File: config.mk
export PLATFORM = ihp-sg13g2
export DESIGN_NAME = uart_rx_done_monitor
export DESIGN_NICKNAME = d
export VERILOG_FILES = /design/src/rtl/uart_rx_done_monitor.sv
export SDC_FILE = /design/constraint.sdc
export NUM_CORES = 1
export LEC_CHECK = 0
export BUFFER_PORTS_ARGS = -buffer_cell sg13g2_buf_2
export CAP_MARGIN = 10
export CELL_PAD_IN_SITES_DETAIL_PLACEMENT = 1
export CELL_PAD_IN_SITES_GLOBAL_PLACEMENT = 2
export CORE_AREA = 18 18 139 142
export DETAILED_ROUTE_END_ITERATION = 6
export DIE_AREA = 0 0 157 160
export PLACE_DENSITY_LB_ADDON = 0.1
export SLEW_MARGIN = 20
export SYNTH_ARGS = -nofsm -noshare
export SYNTH_HDL_FRONTEND = slang
export SYNTH_SLANG_ARGS = --single-unit
export TNS_END_PERCENT = 10
File: constraint.sdc
create_clock -name clk -period 3.6 [get_ports clk]
set_input_delay 0.72 -clock clk [delete_from_list [all_inputs] [get_ports clk]]
set_output_delay 0.72 -clock clk [all_outputs]
set_load 0.005 [all_outputs]
File: src/rtl/uart_rx_done_monitor.sv
// uart_rx_done_monitor: simulation-side 8N1 UART receiver that watches the
// received byte stream for PASS/FAIL end-of-test tokens and raises sticky
// sim_done / sim_pass flags.
// Optional: define UART_RX_PARITY_EN for 8E1 frames with a parity_err output.
module uart_rx_done_monitor #(
  parameter int unsigned CLKS_PER_BIT = 1736,
  parameter int unsigned TOKEN_LEN    = 4,
  parameter logic [8*TOKEN_LEN-1:0] PASS_TOKEN = "PASS",
  parameter logic [8*TOKEN_LEN-1:0] FAIL_TOKEN = "FAIL"
) (
  input  logic        clk,
  input  logic        resetn,
  input  logic        uart_rx,
  output logic [7:0]  rx_data,
  output logic        rx_valid,
  output logic        frame_err,
  output logic [15:0] byte_count,
  output logic        sim_done,
  output logic        sim_pass
`ifdef UART_RX_PARITY_EN
  ,
  output logic        parity_err
`endif
);

  localparam int unsigned CW = (CLKS_PER_BIT > 1) ? $clog2(CLKS_PER_BIT) : 1;
  localparam int unsigned TW = 8 * TOKEN_LEN;
  localparam logic [CW-1:0] HALF_LAST = CW'(CLKS_PER_BIT / 2 - 1);
  localparam logic [CW-1:0] BIT_LAST  = CW'(CLKS_PER_BIT - 1);

`ifdef UART_RX_PARITY_EN
  typedef enum logic [2:0] {
    S_IDLE, S_START, S_DATA, S_PARITY, S_STOP, S_BREAK
  } state_t;
`else
  typedef enum logic [2:0] {
    S_IDLE, S_START, S_DATA, S_STOP, S_BREAK
  } state_t;
`endif

  state_t         state;
  logic           rx_meta;
  logic           rx_s;
  logic [CW-1:0]  cnt;
  logic [2:0]     bit_idx;
  logic [7:0]     shreg;
  logic [TW-1:0]  tok;
  logic           tok_new;
`ifdef UART_RX_PARITY_EN
  logic           par_bad;
`endif

  // Two-flop synchronizer for the asynchronous serial line (idles high)
  always_ff @(posedge clk or negedge resetn) begin
    if (!resetn) begin
      rx_meta <= 1'b1;
      rx_s    <= 1'b1;
    end else begin
      rx_meta <= uart_rx;
      rx_s    <= rx_meta;
    end
  end

  // Frame receiver FSM with registered byte outputs and token shift
  always_ff @(posedge clk or negedge resetn) begin
    if (!resetn) begin
      state      <= S_IDLE;
      cnt        <= '0;
      bit_idx    <= '0;
      shreg      <= '0;
      rx_data    <= '0;
      rx_valid   <= 1'b0;
      frame_err  <= 1'b0;
      byte_count <= '0;
      tok        <= '0;
      tok_new    <= 1'b0;
`ifdef UART_RX_PARITY_EN
      par_bad    <= 1'b0;
      parity_err <= 1'b0;
`endif
    end else begin
      rx_valid  <= 1'b0;
      frame_err <= 1'b0;
      tok_new   <= 1'b0;
`ifdef UART_RX_PARITY_EN
      parity_err <= 1'b0;
`endif
      case (state)
        S_IDLE: begin
          cnt <= '0;
          if (!rx_s) state <= S_START;
        end
        S_START: begin
          if (cnt == HALF_LAST) begin
            cnt     <= '0;
            bit_idx <= '0;
            state   <= rx_s ? S_IDLE : S_DATA;
          end else begin
            cnt <= cnt + CW'(1);
          end
        end
        S_DATA: begin
          if (cnt == BIT_LAST) begin
            cnt     <= '0;
            shreg   <= {rx_s, shreg[7:1]};
            bit_idx <= bit_idx + 3'd1;
            if (bit_idx == 3'd7) begin
`ifdef UART_RX_PARITY_EN
              state <= S_PARITY;
`else
              state <= S_STOP;
`endif
            end
          end else begin
            cnt <= cnt + CW'(1);
          end
        end
`ifdef UART_RX_PARITY_EN
        S_PARITY: begin
          if (cnt == BIT_LAST) begin
            cnt     <= '0;
            par_bad <= (^shreg) ^ rx_s;
            state   <= S_STOP;
          end else begin
            cnt <= cnt + CW'(1);
          end
        end
`endif
        S_STOP: begin
          if (cnt == BIT_LAST) begin
            cnt <= '0;
            if (!rx_s) begin
              // Framing error outranks parity error
              frame_err <= 1'b1;
              state     <= S_BREAK;
            end else begin
              state <= S_IDLE;
`ifdef UART_RX_PARITY_EN
              if (par_bad) begin
                parity_err <= 1'b1;
              end else begin
`else
              begin
`endif
                rx_data    <= shreg;
                rx_valid   <= 1'b1;
                byte_count <= byte_count + 16'd1;
                tok        <= TW'({tok, shreg});
                tok_new    <= 1'b1;
              end
            end
          end else begin
            cnt <= cnt + CW'(1);
          end
        end
        S_BREAK: begin
          if (rx_s) state <= S_IDLE;
        end
        default: state <= S_IDLE;
      endcase
    end
  end

  // Compare the token window one cycle after each shift; first match sticks
  always_ff @(posedge clk or negedge resetn) begin
    if (!resetn) begin
      sim_done <= 1'b0;
      sim_pass <= 1'b0;
    end else if (tok_new && !sim_done) begin
      if (tok == PASS_TOKEN) begin
        sim_done <= 1'b1;
        sim_pass <= 1'b1;
      end else if (tok == FAIL_TOKEN) begin
        sim_done <= 1'b1;
        sim_pass <= 1'b0;
      end
    end
  end

endmodule

# Word-level counts from Yosys, hierarchy flattened
# Index checks and enable logic that the tools add are counted.
[word_totals]
in_bits = 3
output_inout_bits = 28
wordCells = 68
rom_bits = 0
register_bits = 87
n_memories = 0
latchBits = 0
mem_bits_rw = 0
[op_classes]
eq_ne = 15
muxes = 25
n_addsub = 3
magnitude_cmp = 0
shift = 0
n_div = 0
reduce_logical = 12
multipliers = 0
bitwise_logic = 0
[ops]
columns = ["op", "n"]
rows = [
  ["32-bit by 31-bit == test with 1-bit output (second input constant)", 2],
  ["11-bit case mux with 3 select lines", 1],
  ["3-bit two-way mux", 9],
  ["11-bit two-way mux", 2],
  ["16-bit by 1-bit adder with 16-bit output (second input constant)", 1],
  ["3-bit case mux with 5 select lines", 1],
  ["2-bit != test (second input constant)", 6],
  ["11-bit by 1-bit adder with 11-bit output (second input constant)", 1],
  ["11-bit by 10-bit == test with 1-bit output (second input constant)", 1],
  ["11-bit == test (second input constant)", 1],
  ["1-bit two-way mux", 10],
  ["3-bit by 2-bit == test with 1-bit output (second input constant)", 2],
  ["3-bit == test (second input constant)", 2],
  ["3-bit case mux with 2 select lines", 1],
  ["3-bit AND reduction", 2],
  ["6-bit AND reduction", 1],
  ["2-bit AND reduction", 2],
  ["2-bit nonzero test", 2],
  ["3-bit by 1-bit adder with 3-bit output (second input constant)", 1],
  ["3-bit by 1-bit == test with 1-bit output (second input constant)", 1],
  ["3-bit zero test", 1],
  ["3-bit nonzero test", 1],
  ["2-bit two-way mux", 1],
  ["2-bit OR reduction", 1],
  ["2 further kinds", 2],
]

# Longest topological paths before layout
# Gate-level depths: netlist of run 1.
[logic_depth]
ltp_word = 4
mapped_depth = 8

# Worst setup path before layout of run 1
# No wires, ideal clock.
[synth_timing]
kind = "register to register"
from = "reg cnt[0]"
to = "reg byte_count[14]"
path_stages_with_launch = 6
arrival_time_ps = 1121
setup_ps = 123
path_slack_ps = 2356
required_time_ps = 3477
period_less_slack_ps = 1244
path_cell_list = "dfrbpq_1 > nand4_1 > or2_1 > nor4_2 > nand4_1 > xnor2_1"
[synth_via]
elab_chain_len = 2
[synth_rtl]
columns = ["item", "line", "text"]
rows = [
  ["start, declared", "44", "logic [CW-1:0] cnt;"],
  ["start signal, assigned", "99", "cnt <= cnt + CW'(1);"],
  ["start signal, assigned", "115", "cnt <= cnt + CW'(1);"],
  ["start signal, assigned", "153", "cnt <= cnt + CW'(1);"],
  ["11-bit == test", "130", "if (cnt == BIT_LAST) begin"],
  ["3-bit AND reduction (no line)", "n/a", ""],
  ["end signal, assigned", "147", "byte_count <= byte_count + 16'd1;"],
  ["end, declared", "17", "output logic [15:0] byte_count,"],
]
# No other way between the ends.
# A chain may end at the register's enable or synchronous reset.

# Final worst setup path of run 1
[layout_timing]
from = "reg cnt[0]"
to = "reg rx_data[5]"
[layout_via]
elab_chain_len = 2
[layout_rtl]
columns = ["item", "line", "text"]
rows = [
  ["11-bit == test", "130", ""],
  ["3-bit AND reduction (no line)", "n/a", ""],
  ["end signal, assigned", "145", "rx_data <= shreg;"],
  ["end, declared", "14", "output logic [7:0] rx_data,"],
]
# No other way between the ends.

==> reports/metrics.csv, run 1 <==
stage;metric;value;unit
worst_hold_path;hp-start;rx_meta;
worst_hold_path;whs_endpoint;rx_s;
timing;hold_viol_final;0;
worst_setup_path;r2r_start;cnt[0];
worst_setup_path;path_buf_inv;3;
detailed_routing;remaining_drc_errors;0;
worst_setup_path;endpoint_kind;flop;
floorplan;die-area;25100;sq um
synthesis;syn_nets;320;
cts;clock_sinks;79;
cells_and_area;final_common_cell;dfrbpq_1;
global_route;grt_first_pass_wirelength;16.9;mm
worst_setup_path;slowest_stage;nand4_1;
detailed_routing;viasPerCell;6.34;
timing;rsz0062_at_grt;false;
cts;cts_hold_buf;0;
synthesis;synth_area;6470;sq um
pwr;ir_worst_vdd;4.27;mV
cells_and_area;num-nets-final;374;
global_route;antenna_found_initial;0;
timing;slew_headroom;81.1;%
timing;slew_violations;0;
cts;ctsResizeCount;0;
placed_design;gp_congestion;0.455;
worst_setup_path;path_max_fanout;8;
timing;min_period;1.88;ns
synthesis;yosysUniqueCellTypes;32;
detailed_routing;routedWlPerCell;28.2;um
worst_hold_path;hp-class;reg2reg;
status;violations;fanout limit;
global_route;grt_max_degree;17;
pwr;leakage;473;nW
cts;cts_tree;done;
floorplan;io_pins;31;
pwr;power_per_cell_area;261;nW/um^2
pwr;power;0.00186;W
job;maxCapViolations;0;
worst_setup_path;cpMostUsedCell;buf_1;
timing;drv_fanout;1;
timing;fmax;532;MHz
worst_setup_path;reg2reg_slack;1.72;ns
global_route;grt_pass1_vias;2592;
status;status;complete, but fails checks;
floorplan;die_w;157;um
detailed_routing;antenna_left;0;
worst_setup_path;critPathTopFamily;simple AND/OR/NAND/NOR gates;
cells_and_area;drive_gt1_share;14.1;%
global_route;grt_use_total;5.98;%
worst_hold_path;whs_path_depth;0;
cts;clkTransAtPathRegs;0.03;ns
cts;htree_levels;4;
timing;finalWorstSetupSlack;1.72;ns
synthesis;netlist_instances;317;
timing;finalSetupTns;0;ns
placed_design;post-place-ws;1.71;ns
detailed_routing;first_pass_iters;4;
cts;cts-buffers-inserted;17;
cts;clock_path_buffers;2;
cells_and_area;areaGrowthSynthToFinish;10.3;%
cts;insertion_delay;0.33;ns
worst_setup_path;cpPeakStageDelay;0.37;ns
placed_design;portBuffers;30;
synthesis;synthFlopType;dfrbpq_1;
cells_and_area;final_cell_mix;79 x dfrbpq_1, 36 x mux2_1, 30 x buf_2;
floorplan;well_tap_count;0;
detailed_routing;drt_wl_total;10.5;mm
global_route;overflow;0;
synthesis;ys_seq_elements;79;
worst_setup_path;crit_chain;nand4_1, nor2_2, nand4_1, buf_1, buf_1, buf_1, mux2_1;
timing;post-route-period-util;52.2;%
worst_setup_path;critPathRequiredTime;3.81;ns
worst_setup_path;critPathLaunchType;flop;
floorplan;start_util;44.4;%
timing;setup_viol;0;
cells_and_area;diodes;0;
placed_design;dp_hpwl;7.91;mm
detailed_routing;wl_metal4;39;um
worst_setup_path;reg2regPathDepth;7;
synthesis;ys.warnings.count;1;
detailed_routing;metal2_length;5.62;mm
synthesis;avgSynthCellArea;20.4;sq um
timing;worst_pin_slew;0.473;ns
detailed_routing;num_vias;2346;
cts;clock-root-buffer;buf_4;
detailed_routing;first_iter_violations;104;
worst_setup_path;arrival;2.09;ns
worst_setup_path;crit_type;reg2reg;
timing;clock_skew;0.00689;ns
detailed_routing;route.metal3.wl;4.80;mm
floorplan;die_h;160;um
floorplan;core_area;14600;sq um
worst_setup_path;rr_endpoint;rx_data[5];
synthesis;ys_seq_area_share;59.8;%
floorplan;rows;32;
cts;cts_post_setup_buffers_inserted;0;
synth_stat cells (all sizes together) (10+ instances only):
library cell  number  area share, %
nand3             12            1.7
nand4             17            2.9
inv               16            1.3
nor3              10            1.5
buf               18            2.6
xnor2             14            3.1
dfrbpq            79             60
mux2              36             10
nand2             26            2.9
nor4              11            2.0
o21ai             16            2.2
a21oi             10            1.4
nor2              17            2.0
per-layer routing:
metal   vias up  global-route usage (%)  share of wire [%]
Metal1     1263                       -                  -
Metal2     1073                    14.1                 54
Metal3       10                    10.1                 46
Metal4        0                       0               0.37
Metal5        -                       0                  0
cell families after synthesis:
logic type      synth area share [%]
simple gates                    16.7
xor+xnor                        5.16
flops                           59.8
compound gates                  4.21
mux                             10.1
buf+inv                         3.96
final cells by class:
class                   instances  area (sq um)
inverters                      16          87.1
clock inverters                 1          5.44
flip-flops and latches         79          3870
multi-input cells             204          2340
repair buffers                 53           439
fillers                       933          7440
clock buffers                  17           392
worst reg2reg max path, stage by stage (launching register included):
cell and delay [ns]:
dfrbpq_1 0.25, nand4_1 0.21, nor2_2 0.21, nand4_1 0.37, buf_1 0.20, buf_1 0.15, buf_1 0.20, mux2_1 0.18
state kept, by name, indices dropped and copies added (netlist names):
signal / flops
sim_done: 1
state: 3
sim_pass: 1
cnt: 11
tok_new: 1
shreg: 8
frame_err: 1
rx_data: 7
rx_s: 1
byte_count: 16
tok: 25
rx_meta: 1
bit_idx: 3
through the flow:
| step | instances | utilization [%] | hold slack, ns | instance area [sq um] |
|---|---|---|---|---|
| after floorplan | 317 | - | 0.184 | 6470 |
| after global placement | 352 | 46.2 | 0.187 | 6740 |
| after detailed placement | 352 | 46.2 | 0.187 | 6740 |
| after CTS | 370 | 49.0 | 0.196 | 7140 |
| after global routing | 370 | 49.0 | 0.208 | 7140 |
| final | 370 | 49.0 | 0.195 | 7140 |
how the worst max path moves through the flow:
stage / cells past startpoint / start / to / slack, ns
after floorplan: 5 / cnt[0] / byte_count[14] / 2.36
after global placement: 7 / cnt[0] / rx_data[1] / 1.81
after detailed placement: 7 / cnt[0] / rx_data[1] / 1.71
after CTS: 7 / cnt[0] / rx_data[5] / 1.69
after global routing: 7 / cnt[0] / rx_data[5] / 1.53
final: 7 / cnt[0] / rx_data[5] / 1.72
power breakdown:
group          switching (W)  total [W]  internal, W
logic              0.0000431  0.0000700    0.0000268
registers          0.0000187    0.00124      0.00122
clock network       0.000220   0.000555     0.000335
total               0.000282    0.00186      0.00158
No activity file was read; power rests on OpenSTA's default activity.
==> run 2: changes to the inputs <==
CORE_AREA = 18 18 144 147   (was 18 18 139 142)
DIE_AREA = 0 0 162 165   (was 0 0 157 160)
clock period = 1.8 ns   (was 3.6 ns; I/O delays follow)
==> run 2 against run 1 <==
Against the previous run:
- the flow still finishes with violations (fanout limit)
- clock skew increased by 0.0012 ns
- clock-buffer cell count unchanged
- routed wire length decreased by 0.41%
- critical path depth decreased by 1
- hold slack got worse by 0.055 ns
- setup slack got worse by 1.4 ns
- clock power increased by 100%
- cell count increased by 1.6%
- critical path type unchanged
- highest routed layer unchanged
==> reports/metrics.csv, run 2 (synthesized netlist as in run 1, its figures left out) <==
stage;metric;value;unit
cells_and_area;utilization;45.8;%
global_route;grt_max_degree;17;
timing;setup_viol;0;
cells_and_area;drive_gt1_share;14.1;%
timing;min_period;1.51;ns
cells_and_area;seq_area;3870;sq um
pwr;ir_worst_vdd;7.69;mV
timing;post-route-period-util;83.7;%
detailed_routing;metal2_length;5.48;mm
floorplan;start_util;41.2;%
worst_hold_path;hp-start;uart_rx;
timing;rsz0062_at_grt;false;
timing;finalSetupTns;0;ns
worst_setup_path;endpoint_kind;flop;
cts;insertion_delay;0.33;ns
cts;clkTransAtPathRegs;0.03;ns
timing;drv_fanout;1;
floorplan;rows;33;
timing;clock_skew;0.00810;ns
cells_and_area;regMostFlops;tok;
global_route;antenna_found_initial;0;
detailed_routing;antenna_left;0;
placed_design;placed_area;6780;sq um
pwr;leakage;540;nW
worst_setup_path;path_max_fanout;8;
pwr;power_per_cell_area;520;nW/um^2
worst_setup_path;arrival;1.71;ns
worst_setup_path;critPathLaunchType;flop;
cts;clock_sinks;79;
cts;cts_tree;done;
cells_and_area;design_area;7180;sq um
worst_setup_path;crit_type;reg2reg;
cts;clock-root-buffer;buf_4;
cts;cts_post_setup_buffers_inserted;0;
global_route;grt_use_total;5.59;%
timing;slew_violations;0;
cells_and_area;diodes;0;
detailed_routing;drt_wl_total;10.4;mm
worst_setup_path;critPathRequiredTime;2.01;ns
placed_design;dp_hpwl;7.91;mm
global_route;grt_pass1_vias;2684;
worst_hold_path;hp-class;in2reg;
timing;hold_viol_final;0;
detailed_routing;num_vias;2374;
cells_and_area;largestRegisters;tok (25), byte_count (16), cnt (11);
timing;slew_headroom;85.2;%
detailed_routing;remaining_drc_errors;0;
status;status;complete, but fails checks;
floorplan;die_h;165;um
detailed_routing;first_iter_violations;99;
floorplan;die-area;26700;sq um
detailed_routing;routedWlPerCell;27.7;um
detailed_routing;viasPerCell;6.31;
floorplan;die_w;162;um
job;maxCapViolations;0;
cells_and_area;largest_register_ffs;25;
pwr;power;0.00373;W
cells_and_area;final_cell_mix;79 x dfrbpq_1, 36 x mux2_1, 31 x buf_2;
detailed_routing;first_pass_iters;5;
cells_and_area;fillCellCount;1013;
floorplan;well_tap_count;0;
cells_and_area;num-nets-final;380;
detailed_routing;wl_metal4;53;um
worst_setup_path;r2r_start;cnt[0];
worst_setup_path;crit_start;cnt[0];
status;violations;fanout limit;
timing;worst_pin_slew;0.371;ns
cts;htree_levels;4;
cts;clock_path_buffers;2;
global_route;overflow;0;
floorplan;io_pins;31;
cts;ctsResizeCount;0;
cells_and_area;final_common_cell;dfrbpq_1;
detailed_routing;top_layer;Metal4;
floorplan;core_area;15700;sq um
detailed_routing;route.metal3.wl;4.88;mm
timing;fmax;663;MHz
cells_and_area;multi_input_area;2340;sq um
cells_and_area;areaGrowthSynthToFinish;11.0;%
global_route;grt_first_pass_wirelength;16.8;mm
cts;cts-buffers-inserted;17;
cts;cts_hold_buf;0;
placed_design;portBuffers;30;
placed_design;gp_congestion;0.464;
run 2: cell types whose count changed in the layout (fill, tap and decap cells not counted):
cell	change
buf_1	+5
buf_2	+1
run 2: worst paths after layout:
check / end / slack [ns] / depth (start not counted)
max in group asynchronous: rx_data[4] / 1.02 / 3
max reg2reg: byte_count[3] / 0.29 / 6
min in group asynchronous: cnt[4] / 0.28 / 1
min reg2reg: rx_s / 0.19 / 0
min: rx_meta / 0.14 / 2
max: byte_count[3] / 0.29 / 6
run 2: critical path, cell delays in order (launching register included):
cell      delay, ns
dfrbpq_1       0.26
nand4_1        0.23
nor2_2         0.10
buf_1          0.16
nand4_1        0.23
nor4_1         0.25
xor2_1         0.15
run 2: stage by stage:
step | hold WS, ns | cells | setup WS, ns
after floorplan | 0.184 | 317 | 0.556
after global placement | 0.186 | 358 | 0.316
after detailed placement | 0.187 | 358 | 0.286
after CTS | 0.127 | 376 | 0.265
after global routing | 0.122 | 376 | 0.0785
final | 0.140 | 376 | 0.293
run 2: where the power goes:
part,total [W],switching [W],internal (W)
clock network,0.00112,0.000449,0.000670
logic,0.000139,0.0000850,0.0000542
registers,0.00248,0.0000399,0.00244
run 2: final cells by class:
class / count / area share, %
repair buffers: 59 / 6.75
flip-flops and latches: 79 / 53.9
multi-input cells: 204 / 32.6
clock buffers: 17 / 5.46
inverters: 16 / 1.21
clock inverters: 1 / 0.0758
run 2: per-layer routing:
layer,up-vias,global-route usage [%]
Metal4,0,0
Metal1,1285,-
Metal5,-,0
Metal2,1080,13.6
Metal3,9,9.27
==> run 3: changes to the inputs <==
clock period = 1.5 ns   (was 1.8 ns; I/O delays follow)
==> run 3 against run 2 <==
Against the previous run:
- global-route usage increased by 0.12 points
- total power up 21%
- combinational power grew 34%
- critical path depth increased by 1
- sequential share of layout area down 0.98 points
- die area did not move
- clock-buffer cell count unchanged
- non-clock buffer count rose by 11
- setup slack worse by 0.17 ns
- the flow still finishes with violations (fanout limit)
- hold slack got worse by 0.071 ns
- cell area up 1.8%
==> reports/metrics.csv, run 3 (synthesized netlist as in run 1, its figures left out) <==
stage;metric;value;unit
pwr;power_per_cell_area;615;nW/um^2
placed_design;dpl.cell_count;368;
global_route;grt_first_pass_wirelength;17.1;mm
worst_setup_path;critPathRequiredTime;1.72;ns
floorplan;well_tap_count;0;
timing;hold_viol_final;0;
floorplan;rows;33;
global_route;overflow;0;
cells_and_area;largestRegisters;tok (25), byte_count (16), cnt (11);
cts;clock_path_buffers;2;
detailed_routing;viasPerCell;6.20;
worst_setup_path;endpoint_kind;flop;
cts;htree_levels;4;
worst_hold_path;hp-class;in2reg;
global_route;grt_max_degree;17;
timing;rsz0062_at_grt;false;
cts;clkTransAtPathRegs;0.03;ns
pwr;ir_worst_vdd;8.85;mV
worst_setup_path;reg2reg_slack;0.12;ns
cells_and_area;drive_gt1_share;16.0;%
floorplan;die_w;162;um
timing;worst_pin_slew;0.249;ns
cells_and_area;final_cell_mix;79 x dfrbpq_1, 36 x mux2_1, 34 x buf_2;
worst_setup_path;arrival;1.60;ns
worst_setup_path;path_max_fanout;7;
global_route;grt_use_total;5.71;%
cells_and_area;utilization;46.6;%
global_route;antenna_found_initial;0;
timing;min_period;1.38;ns
cells_and_area;regMostFlops;tok;
worst_hold_path;whs_endpoint;rx_meta;
status;violations;fanout limit;
floorplan;die-area;26700;sq um
worst_setup_path;reg2regPathDepth;7;
floorplan;core_area;15700;sq um
timing;hold_ws;0.0687;ns
detailed_routing;remaining_drc_errors;0;
cells_and_area;areaGrowthSynthToFinish;13.1;%
placed_design;dp_hpwl;8.03;mm
timing;finalSetupTns;0;ns
timing;drv_fanout;1;
placed_design;placed_area;6880;sq um
timing;fmax;724;MHz
cells_and_area;fin_cells;387;
detailed_routing;route.metal3.wl;4.97;mm
timing;setup_viol;0;
cts;cts_hold_buf;0;
timing;clock_skew;0.00475;ns
worst_setup_path;r2r_start;cnt[1];
cells_and_area;num-nets-final;391;
detailed_routing;first_iter_violations;132;
worst_setup_path;critPathLaunchType;flop;
cts;cts_tree;done;
cts;cts-buffers-inserted;17;
detailed_routing;num_vias;2400;
detailed_routing;metal2_length;5.51;mm
global_route;grt_pass1_vias;2647;
cells_and_area;diodes;0;
detailed_routing;drt_wl_total;10.5;mm
floorplan;die_h;165;um
job;maxCapViolations;0;
floorplan;io_pins;31;
placed_design;portBuffers;30;
cts;clock-root-buffer;buf_4;
cells_and_area;largest_register_ffs;25;
timing;post-route-period-util;92.1;%
detailed_routing;routedWlPerCell;27.2;um
cells_and_area;design_area;7310;sq um
detailed_routing;first_pass_iters;4;
status;status;complete, but fails checks;
cts;insertion_delay;0.34;ns
worst_setup_path;crit_type;reg2reg;
cts;clock_sinks;79;
detailed_routing;antenna_left;0;
cells_and_area;final_common_cell;dfrbpq_1;
pwr;leakage;535;nW
worst_hold_path;whs_path_depth;2;
floorplan;start_util;41.2;%
worst_setup_path;rr_endpoint;tok[22];
worst_hold_path;hp-start;uart_rx;
detailed_routing;wl_metal4;54;um
timing;slew_headroom;90.1;%
timing;slew_violations;0;
placed_design;gp_congestion;0.462;
-- run 3: worst max-delay path, cell delays in order, from the launching register on --
cell and delay, ns:
dfrbpq_1 0.23, nand4_1 0.20, nor2_2 0.16, nand4_1 0.15, buf_2 0.16, buf_4 0.11, buf_1 0.10, mux2_1 0.14
-- run 3: repair_timing --
action / CTS / global route
setup buffers: 0 / 1
gates resized for setup: 0 / 3
endpoints found under the setup margin: 0 / 9
endpoints found under the hold margin: 0 / 0
-- run 3: worst max-delay path by stage --
stage | from | cells after the start | end
detailed placement | cnt[1] | 7 | tok[26]
global route | cnt[1] | 7 | tok[31]
global placement | cnt[1] | 7 | tok[14]
floorplan | cnt[0] | 5 | byte_count[14]
finish | cnt[1] | 7 | tok[22]
CTS | cnt[1] | 7 | tok[22]
-- run 3: cell type report --
cell class / instances / area [sq um]
clock buffer: 17 / 392
clock inverter: 1 / 5.44
fill: 1011 / 8370
inverter: 16 / 87.1
multi-input combinational: 204 / 2370
sequential: 79 / 3870
timing repair buffer: 70 / 591
-- run 3: power breakdown --
part	internal (W)	switching, W	total (W)
clock	0.000806	0.000544	0.00135
sequential	0.00292	0.0000412	0.00296
combinational	0.0000713	0.000115	0.000186
-- run 3: metal layers --
metal	GRT usage (%)	up-vias	part of all wire, %
Metal4	0	0	0.51
Metal5	0	-	0
Metal3	9.27	10	47
Metal2	14.2	1087	52
Metal1	-	1303	-
-- run 3: metrics by stage --
step | total power [W] | setup slack, ns
floorplan | 0.00310 | 0.256
CTS | 0.00454 | 0.0866
global route | 0.00466 | 0.0209
global placement | 0.00317 | 0.139
finish | 0.00450 | 0.119
detailed placement | 0.00318 | 0.100
